<file path="src/rtl/csd_serializer.sv">
// csd_serializer: loads one W-digit CSD word and streams it MSD first.
// Flags illegal digit codes and adjacent nonzero digits at load time.
module csd_serializer #(
    parameter int W = 5,
    localparam int IDX_W = $clog2(W)
) (
    input  logic                 clk,
    input  logic                 arst,
    input  logic                 in_valid,
    output logic                 in_ready,
    input  logic [2*W-1:0]       in_y,
    output logic                 out_valid,
    input  logic                 out_ready,
    output logic [1:0]           out_d,
    output logic [IDX_W-1:0]     out_idx,
    output logic                 out_first,
    output logic                 out_last,
    output logic                 err
);

    typedef enum logic {IDLE, SHIFT} state_t;

    state_t                state;
    state_t                state_nx;
    logic [W-1:0][1:0]     word;
    logic [W-1:0][1:0]     clean;
    logic [IDX_W-1:0]      idx;
    logic                  bad;
    logic                  load;
    logic                  xfer;
    logic                  last;

    // Code 10 is replaced by zero before the adjacency scan
    always_comb begin
        clean = in_y;
        bad   = 1'b0;
        for (int i = 0; i < W; i++) begin
            if (clean[i] == 2'b10) begin
                clean[i] = 2'b00;
                bad      = 1'b1;
            end
        end
        for (int i = 0; i < W - 1; i++) begin
            if (clean[i] != 2'b00 && clean[i+1] != 2'b00) begin
                bad = 1'b1;
            end
        end
    end

    assign out_valid = (state == SHIFT);
    assign last      = (idx == '0);
    assign out_last  = out_valid && last;
    assign out_first = out_valid && (idx == IDX_W'(W - 1));
    assign out_idx   = idx;
    assign out_d     = out_valid ? word[idx] : 2'b00;
    assign xfer      = out_valid && out_ready;
    assign in_ready  = (state == IDLE) || (xfer && last);
    assign load      = in_valid && in_ready;

    always_comb begin
        state_nx = state;
        case (state)
            IDLE: begin
                if (load) begin
                    state_nx = SHIFT;
                end
            end
            SHIFT: begin
                if (xfer && last && !in_valid) begin
                    state_nx = IDLE;
                end
            end
            default: state_nx = IDLE;
        endcase
    end

    always_ff @(posedge clk or posedge arst) begin
        if (arst) begin
            state <= IDLE;
            word  <= '0;
            idx   <= '0;
            err   <= 1'b0;
        end else begin
            state <= state_nx;
            err   <= load && bad;
            if (load) begin
                word <= clean;
                idx  <= IDX_W'(W - 1);
            end else if (xfer) begin
                idx <= idx - 1'b1;
            end
        end
    end

endmodule

</file>
<file path="config.mk">
export PLATFORM = ihp-sg13g2
export DESIGN_NAME = csd_serializer
export DESIGN_NICKNAME = d
export VERILOG_FILES = /design/src/rtl/csd_serializer.sv
export SDC_FILE = /design/constraint.sdc
export NUM_CORES = 1
export LEC_CHECK = 0
export ABC_AREA = 1
export BUFFER_PORTS_ARGS = -buffer_cell sg13g2_buf_2
export CAP_MARGIN = 10
export CORE_AREA = 24 24 87 90
export CTS_CLUSTER_DIAMETER = 40
export DETAILED_ROUTE_END_ITERATION = 12
export DIE_AREA = 0 0 111 114
export GPL_TIMING_DRIVEN = 1
export MAX_ROUTING_LAYER = Metal4
export PLACE_DENSITY = 0.66
export SLEW_MARGIN = 40
export SYNTH_ARGS = -nofsm -noshare
export SYNTH_HDL_FRONTEND = slang
export SYNTH_SLANG_ARGS = --single-unit
</file>
<file path="constraint.sdc">
create_clock -name clk -period 1.1 [get_ports clk]
set_input_delay 0.275 -clock clk [delete_from_list [all_inputs] [get_ports clk]]
set_output_delay 0.275 -clock clk [all_outputs]
set_load 0.02 [all_outputs]
</file>
* Word-level counts from Yosys, hierarchy flattened
Index checks and enable logic that the tools add are counted.
** Storage, ports and cells
- Logic and storage cells :: 59
- Output and inout port bits :: 10
- Input bits :: 14
- Register bits after elaboration :: 15
** Operators by class
- Add/sub/neg operators :: 1
- Bitwise gates (word level) :: 1
- Reduce and logical (&&, ||, !) cells :: 20
- $lt $le $gt $ge :: 1
- Muxes and demuxes :: 22
- Equality and inequality tests :: 6
** Operator list (number)
- $mux W2 :: 7
- $reduce_bool A2 Y1 :: 6
- $logic_and A1 B1 Y1 :: 11
- $mux W1 :: 11
- $eq A2 B2 Y1 const B :: 5
- $bmux W2 S3 :: 1
- $mux W3 :: 2
- $lt A3 B4 Y1 const B :: 1
- $eq A3 B3 Y1 const B :: 1
- $logic_not A3 Y1 :: 1
- $sub A3 B1 Y3 const B :: 1
- $pmux W1 S2 :: 1
- $logic_not A1 Y1 :: 1
- $logic_or A1 B1 Y1 :: 1
- $not A1 Y1 :: 1

* Depth between registers and ports, before layout
Gate-level depths: netlist (run 1).
- Word-level depth :: 11
- Depth in mapped cells :: 8
- Depth with buffers taken out :: 7

* Worst setup path after synthesis (run 1)
No wires, ideal clock.
- Kind :: register to output
- Start point :: reg idx[0], in the netlist out_idx[0]
- End point :: out out_d[0]
- Cell stages (with the launch flop) :: 7
- Data required time :: 825 ps
- Setup slack :: -117 ps
- Arrival time :: 942 ps
- Path through :: dfrbpq_1 > buf_8 > nor2_2 > inv_1 > nor3_1 > nand2_1 > nand2_1
** Between the ends
- Word-level cells in the longest chain between the ends :: 3
** Ends and longest elaborated chain
- start, declared :: RTL line 27 : logic [IDX_W-1:0] idx;
- start signal, assigned :: RTL line 88 : idx <= IDX_W'(W - 1);
- start signal, assigned :: RTL line 90 : idx <= idx - 1'b1;
- $bmux W2 S3 :: RTL line 55 : assign out_d = out_valid ? word[idx] : 2'b00;
- $mux W2 (not written as such) :: RTL line 55
- $mux W2 :: RTL line 55
- end, declared :: RTL line 14 : output logic [1:0] out_d,
Every way passes these cells. The select of a mux whose other input is x is not followed.

* Worst setup path in the final report (run 1)
Same ends and word-level chain as after synthesis.

==> reports/metrics.cfg, run 1 <==
[critical_path]
critPathKind=flip-flop to output pin
crit_cells=6
start_kind=flip-flop
critPathRequiredTime_ns=0.82
crit_family=flip-flops
end_kind=output pin
cp.arrival_ns=0.84
worstPathCellList=buf_8, a21oi_2, o21ai_1, nand3_1, nand2_1, buf_2
crit_fanout=6
max_stage_delay_ns=0.23
reg2regPathDepth=8
cp_slowest_cell=dfrbpq_2
critPathBufInv=2

[floorplan]
tap_cells=0
start_util_pct=43.9
die_h_um=114
num_rows=16
ios=24
dieArea_sq_um=12700
coreArea_sq_um=3800
chipWidth_um=111

[yosys]
syn_area_sq_um=1670
syn_area_per_cell_sq_um=14.0
synth-seq-cells=15
seq_area_frac_synth_pct=44.0
yosys_warnings=1
ys_types=17
syn-num-nets=133
synthCells=119

[pwr]
ir_worst_vdd_uv=8370
power.density_nw_per_um2=1130
leakage_uw=0.120

[route]
drt_wl_total_mm=3.03
drc_errors=0
drtIter0Drc=65
firstDrtPassIters=4
vias=777
wl_metal2_mm=1.57
wl_metal4_um=36
dr_wl_metal3_mm=1.42
ant_nets=0
via_per_inst=4.98
wl_per_cell_um=19.4

[cts]
htree_num_levels=2
cts_buffers=5
cts_root_buf=buf_2
clockBufferDepth=2
insertion_delay_ns=0.18
tritoncts=built
cts_sinks=15
clk_pin_slew_ns=0.05
cts_hold_buf=0

[sta]
timing.fmax_mhz=899
tightest_slew_ns=0.136
fin_crit_sh_pct=101
setup_ws_ns=-0.0126
drv_fanout=0
whs_ns=0.275
finalHoldViolations=0
rsz0062_at_grt=yes
slew_headroom_pct=94.6
finalCriticalPeriod_ns=1.11
final_max_slew_viol_count=0
setup-violations-final=2
fin_skew_ns=0.00300

[placement]
hpwl_mm=2.48
preCtsSetupSlack_ns=0.104
gp_congestion=0.625
dp_cells=146
io_buffers=23

[min_path]
worstHoldPathType=input port to flip-flop
holdPathStages=3

[grt]
antenna_found_initial=0
use_metal2_pct=8.99
top_usage_layer=Metal2
metal4_usage_pct=0
grtUsagemetal3_pct=6.22
grt_pass1_wl_mm=5.06
grtUsageTotal_pct=5.19
grt_max_degree=9
grt-ovfl-total=0
grt_pass1_vias=882

[status]
status=finished with violations
violations=setup timing

[layout]
fillers=240
antenna_cells=0
final_nets=171
final-instance-count-excl-fill=156
layout-drive-gt1-share_pct=43.6
syn2layout_area_growth_pct=21.3

[job]
drv_cap=0

## per-stage QoR
step	power (uW)	util, %	TNS, ns	instance area (sq um)
after CTS	2250	52.2	-0.0621	1990
after detailed placement	1980	49.8	0	1890
after floorplan	1750	-	0	1680
final	2290	53.2	-0.0223	2020
after global placement	1980	49.8	0	1890
after global routing	2460	53.2	-0.344	2020
## worst register-to-register path, stage by stage (launching register included)
cell	delay [ns]
dfrbpq_2	0.22
nor2_2	0.07
buf_2	0.09
nand2_2	0.07
nand2_2	0.07
nand2_2	0.06
buf_2	0.14
nand2_1	0.06
nand2_1	0.05
## metal layers
metal / share of wire (%) / vias up
Metal1: - / 444
Metal2: 52 / 326
Metal3: 47 / 7
Metal4: 1.2 / 0
Metal5: 0 / -
## kinds of logic after synthesis
family	count (synthesis)	synth area share [%]
compound gates	7	4.13
flops	15	44.0
xor+xnor	1	0.870
buf+inv	16	8.48
simple gates	80	42.5
## cell usage after synthesis
master	n	area, sq um
a21oi_2	1	14.5
nor2_2	1	10.9
nor2b_1	5	45.4
nor2_1	4	29.0
nand2_2	21	229
nand2_1	35	254
nand3_1	5	45.4
o21ai_1	2	18.1
inv_1	13	70.8
nand2b_1	5	45.4
nor3_1	1	9.07
dfrbpq_1	15	735
nand2b_2	2	29.0
a21oi_1	4	36.3
nor2b_2	1	12.7
xnor2_1	1	14.5
buf_8	3	70.8
## path summary, 6_finish.rpt
path | from | to | slack (ns)
worst max-delay path | out_idx[0]$_DFFE_PP0P_ | out_d[0] | -0.01
worst min-delay path | in_y[6] | word[6]$_DFFE_PP0P_ | 0.27
worst max register to register | out_idx[0]$_DFFE_PP0P_ | word[6]$_DFFE_PP0P_ | 0.17
worst min register to register | word[2]$_DFFE_PP0P_ | word[2]$_DFFE_PP0P_ | 0.30
max in group asynchronous | arst | word[7]$_DFFE_PP0P_ | 0.53
min in group asynchronous | arst | out_valid$_DFF_PP0_ | 0.40
## cell type report
cell class,count,area (sq um),area share (%)
inverter,13,74.4,3.67
clock buffer,5,45.4,2.24
sequential,15,740,36.6
multi-input combinational,88,811,40.1
timing repair buffer,34,348,17.2
clock inverter,1,5.44,0.269
## flip-flops by register name (all words and copies together) (netlist names)
signal     flops
out_valid      1
word          10
out_idx        3
err            1
## power breakdown
group          internal, uW  switching [uW]  total, uW
Clock                  92.3             116        208
Sequential             1060             114       1170
Combinational           437             475        912
Total                  1590             704       2290
## repair_timing
action | CTS | global route
endpoints found under the hold margin | 0 | 0
pin swaps | 5 | 6
gates cloned | 0 | 0
gates resized for setup | 6 | 5
endpoints found under the setup margin | 3 | 4
setup buffers | 4 | 0
## layout by cell type (no fill, tap or decap), drive strengths merged
cell | synthesis | final
a21oi | 5 | 5
buf | 3 | 39
dfrbpq | 15 | 15
inv | 13 | 14
nand2 | 56 | 56
nand2b | 7 | 7
nand3 | 5 | 5
nor2 | 5 | 5
nor2b | 6 | 6
nor3 | 1 | 1
o21ai | 2 | 2
xnor2 | 1 | 1
(Power assumes the default switching activity.)
==> inputs of run 2 (changes only) <==
Settings changed: PLACE_DENSITY 0.66 to 0.69.
Clock period 1.1 ns to 0.9 ns, I/O delays scaled along.
==> run 2 against run 1 <==
Largest power group unchanged. First-iteration DRC count down 20%. Flip-flop and latch count unchanged. Final cell count up 6.4%. The flow still finishes with violations (setup timing). Via count up 6.8%. Setup slack worse by 0.15 ns. Critical path type unchanged.
==> reports/metrics.cfg, run 2 (synthesized netlist as in run 1, its figures left out) <==
[floorplan]
die_h_um=114
tap_cells=0
ios=24
chipWidth_um=111
num_rows=16
start_util_pct=43.9
coreArea_sq_um=3800
dieArea_sq_um=12700

[route]
vias=830
drt_wl_total_mm=3.14
drc_errors=0
drtIter0Drc=52
wl_per_cell_um=18.9
wl_metal4_um=31
dr_wl_metal3_mm=1.43
wl_metal2_mm=1.67
firstDrtPassIters=4
ant_nets=0
via_per_inst=5.00

[critical_path]
critPathKind=flip-flop to output pin
critPathRequiredTime_ns=0.67
end_kind=output pin
cp.arrival_ns=0.83
start_kind=flip-flop
crit_fanout=5

[cts]
cts_root_buf=buf_2
htree_num_levels=2
cts_hold_buf=0
clockBufferDepth=2
cts_buffers=5
clk_pin_slew_ns=0.05
cts_sinks=15
insertion_delay_ns=0.17
tritoncts=built

[pwr]
power.density_nw_per_um2=1390
switchingPower_uw=922
p_total_uw=3040
p_int_uw=2120
seq_power_share_pct=47.0
leakage_uw=0.113
p_sw_share_pct=30.3
pwr-share-clk_pct=9.3
ir_worst_vdd_uv=14200
combPwrFrac_pct=43.7

[sta]
fin_skew_ns=0.00482
tightest_slew_ns=0.180
slew_headroom_pct=92.8
finalCriticalPeriod_ns=1.06
rsz0062_at_grt=yes
timing.fmax_mhz=945
fin_crit_sh_pct=118
setup_ws_ns=-0.159
drv_fanout=0
setup-violations-final=18
finalHoldViolations=0
final_max_slew_viol_count=0

[placement]
dp_cells=152
io_buffers=23
gp_congestion=0.642
hpwl_mm=2.63

[grt]
grt_pass1_wl_mm=4.98
use_metal2_pct=8.83
grt_pass1_vias=873
grtUsagemetal3_pct=5.85
grt-ovfl-total=0
top_usage_layer=Metal2
antenna_found_initial=0
grtUsageTotal_pct=5.00
metal4_usage_pct=0
grt_max_degree=9

[layout]
layout-drive-gt1-share_pct=42.8
final_nets=179
largest_reg_flops=10
syn2layout_area_growth_pct=31.4
most-common-layout-cells=nand2_1, nand2_2, buf_2
layout_commonest_cell=nand2_1
top_register=word
final-instance-count-excl-fill=166
fillers=229
antenna_cells=0
final_core_util_pct=57.7

[job]
drv_cap=0

[status]
status=finished with violations
violations=setup timing

[min_path]
worstHoldPathType=input port to flip-flop

## run 2: cell count changes in the layout (fill, tap and decap cells not counted), sizes merged
| cell | before | now |
|---|---|---|
| buf | 39 | 49 |
## run 2: layout make-up
cell class / instances / area (sq um) / area share [%]
inverters: 13 / 74.4 / 3.39
flip-flops and latches: 15 / 737 / 33.6
multi-input cells: 88 / 829 / 37.8
clock inverters: 1 / 5.44 / 0.248
clock buffers: 7 / 59.9 / 2.73
repair buffers: 42 / 488 / 22.2
## run 2: power groups by stage
| stage | Sequential (uW) | Combinational [uW] | Clock (uW) |
|---|---|---|---|
| after floorplan | 1450 | 718 | 0 |
| after global placement | 1430 | 1080 | 0 |
| after detailed placement | 1430 | 1100 | 0 |
| after CTS | 1430 | 1310 | 293 |
| after global routing | 1450 | 1460 | 326 |
| final | 1430 | 1330 | 283 |
## run 2: path summary, 6_finish.rpt
check	from	end	slack, ns	depth (start not counted)
max in group asynchronous	arst	word[8]$_DFFE_PP0P_	0.38	3
hold reg to reg	word[4]$_DFFE_PP0P_	word[4]$_DFFE_PP0P_	0.29	2
setup / recovery	out_idx[0]$_DFFE_PP0P_	out_d[0]	-0.16	6
min in group asynchronous	arst	word[3]$_DFFE_PP0P_	0.40	2
hold / removal	in_y[0]	word[0]$_DFFE_PP0P_	0.24	3
setup reg to reg	out_idx[0]$_DFFE_PP0P_	word[3]$_DFFE_PP0P_	-0.09	9
## run 2: critical path: stages, from the launching register on
cell and delay, ns:
dfrbpq_2 0.22, nor2_2 0.10, inv_2 0.05, nor3_2 0.09, nand2_1 0.08, nand2_2 0.05, buf_8 0.08
## run 2: routing by layer
| metal | part of all wire [%] | up-vias |
|---|---|---|
| Metal1 | - | 464 |
| Metal2 | 53 | 358 |
| Metal3 | 46 | 8 |
| Metal4 | 0.99 | 0 |
| Metal5 | 0 | - |
## run 2: what timing repair did
action | CTS | global route
resized for setup | 10 | 3
setup endpoints to repair | 17 | 19
pin swaps | 17 | 1
setup buffers | 6 | 1
## run 2: per-stage QoR
stage | cell area [sq um] | hold WS [ns] | setup slack [ns] | TNS [ns]
floorplan | 1690 | 0.272 | -0.0813 | -0.163
global placement | 1980 | 0.283 | -0.00588 | -0.00588
detailed placement | 1980 | 0.286 | -0.0362 | -0.250
CTS | 2170 | 0.235 | -0.163 | -1.64
global route | 2190 | 0.228 | -0.239 | -2.76
finish | 2190 | 0.239 | -0.159 | -1.70
==> inputs of run 3 (changes only) <==
Settings changed: ABC_AREA 1 to default, CTS_CLUSTER_DIAMETER 40 to 30, PLACE_DENSITY 0.69 to default.
==> run 3 against run 2 <==
The flow still finishes with violations (setup timing). Flip-flop and latch count did not move. Setup slack got worse by 0.073 ns. Synthesized cell count fell by 37%. Combinational power rose by 3%. Power rose by 2.3%. Clock skew rose by 0.0035 ns. Critical path depth fell by 2. Routed wire length rose by 3.8%. Non-clock buffer count rose by 1. Critical path type unchanged.
==> reports/metrics.cfg, run 3 <==
[sta]
finalSetupTns_ns=-1.32
fin_skew_ns=0.00837
rsz0062_at_grt=yes
fin_crit_sh_pct=126
tightest_slew_ns=0.182
setup_ws_ns=-0.231
slew_headroom_pct=92.7
setup-violations-final=15
final_max_slew_viol_count=0
timing.fmax_mhz=884
finalCriticalPeriod_ns=1.13
finalHoldViolations=0
whs_ns=0.246
drv_fanout=0

[layout]
syn2layout_area_growth_pct=36.7
final_nets=137
layout-drive-gt1-share_pct=40.3
multi_input_area_sq_um=650
top_register=word
fin_area_sq_um=1990
layout_commonest_cell=buf_2
largest_reg_flops=10
most-common-layout-cells=buf_2, buf_1, dfrbpq_1
fillers=213
antenna_cells=0
seqCellArea_sq_um=742

[yosys]
synthCells=75
ys_types=23
synth-seq-cells=15
yosysMostFrequentCell=dfrbpq_1
yosys_warnings=1
seq_area_frac_synth_pct=50.6
synthTopCellsByCount=dfrbpq_1, mux2_1, inv_1
syn_area_per_cell_sq_um=19.4
syn-num-nets=89
syn_area_sq_um=1450
ys.flop_type=dfrbpq_1
synth_top_area_share_pct=50.6
yosys.area.top_type=dfrbpq_1
synth.area.top_cells=dfrbpq_1, mux2_1, mux4_1

[grt]
grt_max_degree=9
grt-ovfl-total=0
grt_pass1_vias=774
grt_pass1_wl_mm=5.20
antenna_found_initial=0
grtUsageTotal_pct=5.42

[route]
dr_wl_metal3_mm=1.64
firstDrtPassIters=4
drc_errors=0
wl_per_cell_um=26.3
vias=704
drtIter0Drc=38
wl_metal4_um=15
wl_metal2_mm=1.60
drt_wl_total_mm=3.26
via_per_inst=5.68
ant_nets=0

[placement]
place_area_sq_um=1760
hpwl_mm=2.51
preCtsSetupSlack_ns=-0.0385
gp_congestion=0.655
io_buffers=23

[critical_path]
cp.arrival_ns=0.91
critPathRequiredTime_ns=0.67
worstPathCellList=mux4_1, a22oi_1, inv_2, buf_8
reg2reg_setup_slack_ns=-0.06
critPathBufInv=2
end_kind=output pin
max_stage_delay_ns=0.24
cp_slowest_cell=dfrbpq_2
start_kind=flip-flop
critPathKind=flip-flop to output pin
crit_fanout=4
crit_family=flip-flops

[min_path]
worstHoldPathType=input port to flip-flop

[floorplan]
coreArea_sq_um=3800
dieArea_sq_um=12700
start_util_pct=38.2
ios=24
num_rows=16
die_h_um=114
chipWidth_um=111
tap_cells=0

[pwr]
power.density_nw_per_um2=1560
ir_worst_vdd_uv=14900
p_total_uw=3110
leakage_uw=0.130

[cts]
clk_pin_slew_ns=0.05
cts_hold_buf=0
tritoncts=built
cts_root_buf=buf_2
cts_buffers=5
htree_num_levels=2
clockBufferDepth=2
insertion_delay_ns=0.18
cts_sinks=15

[status]
status=finished with violations
violations=setup timing

[job]
drv_cap=0

-- run 3: power by group --
part | internal [uW] | switching (uW) | total (uW)
logic | 829 | 541 | 1370
clock network | 138 | 155 | 293
registers | 1300 | 145 | 1440
-- run 3: final timing paths --
path,cells past startpoint,to,startpoint
max,4,out_d[1],out_idx[0]$_DFFE_PP0P_
min,2,word[8]$_DFFE_PP0P_,in_y[8]
max reg2reg,6,word[6]$_DFFE_PP0P_,out_idx[0]$_DFFE_PP0P_
min reg2reg,1,word[3]$_DFFE_PP0P_,word[3]$_DFFE_PP0P_
max in group asynchronous,3,word[8]$_DFFE_PP0P_,arst
min in group asynchronous,2,word[4]$_DFFE_PP0P_,arst
-- run 3: cell families after synthesis --
| group | count (synthesis) | share of synthesized area, % |
|---|---|---|
| flops | 15 | 50.6 |
| mux | 12 | 17.9 |
| compound gates | 12 | 8.86 |
| buf+inv | 9 | 5.87 |
| simple gates | 27 | 16.9 |
-- run 3: per-layer routing --
metal   vias to the layer above  part of all wire, %  GRT usage, %
Metal5                        -                    0             -
Metal3                        6                   50          6.88
Metal4                        0                 0.46             0
Metal1                      369                    -             -
Metal2                      329                   49          8.87
-- run 3: area by class of cell --
class	count	area share [%]
inverters	7	2.37
multi-input cells	51	32.7
clock buffers	7	3.01
clock inverters	1	0.274
flip-flops and latches	15	37.4
repair buffers	43	24.3
-- run 3: repair_timing --
item / CTS / global route
pin swaps: 3 / 2
gates cloned: 0 / 0
setup buffers: 1 / 2
setup endpoints to repair: 5 / 20
gates resized for setup: 9 / 9
-- run 3: per-stage QoR --
stage | std cells | utilization (%)
2_1_floorplan | 75 | -
3_3_place_gp | 113 | 46.4
3_5_place_dp | 113 | 46.4
4_1_cts | 122 | 50.4
5_1_grt | 124 | 52.2
6_report | 124 | 52.2
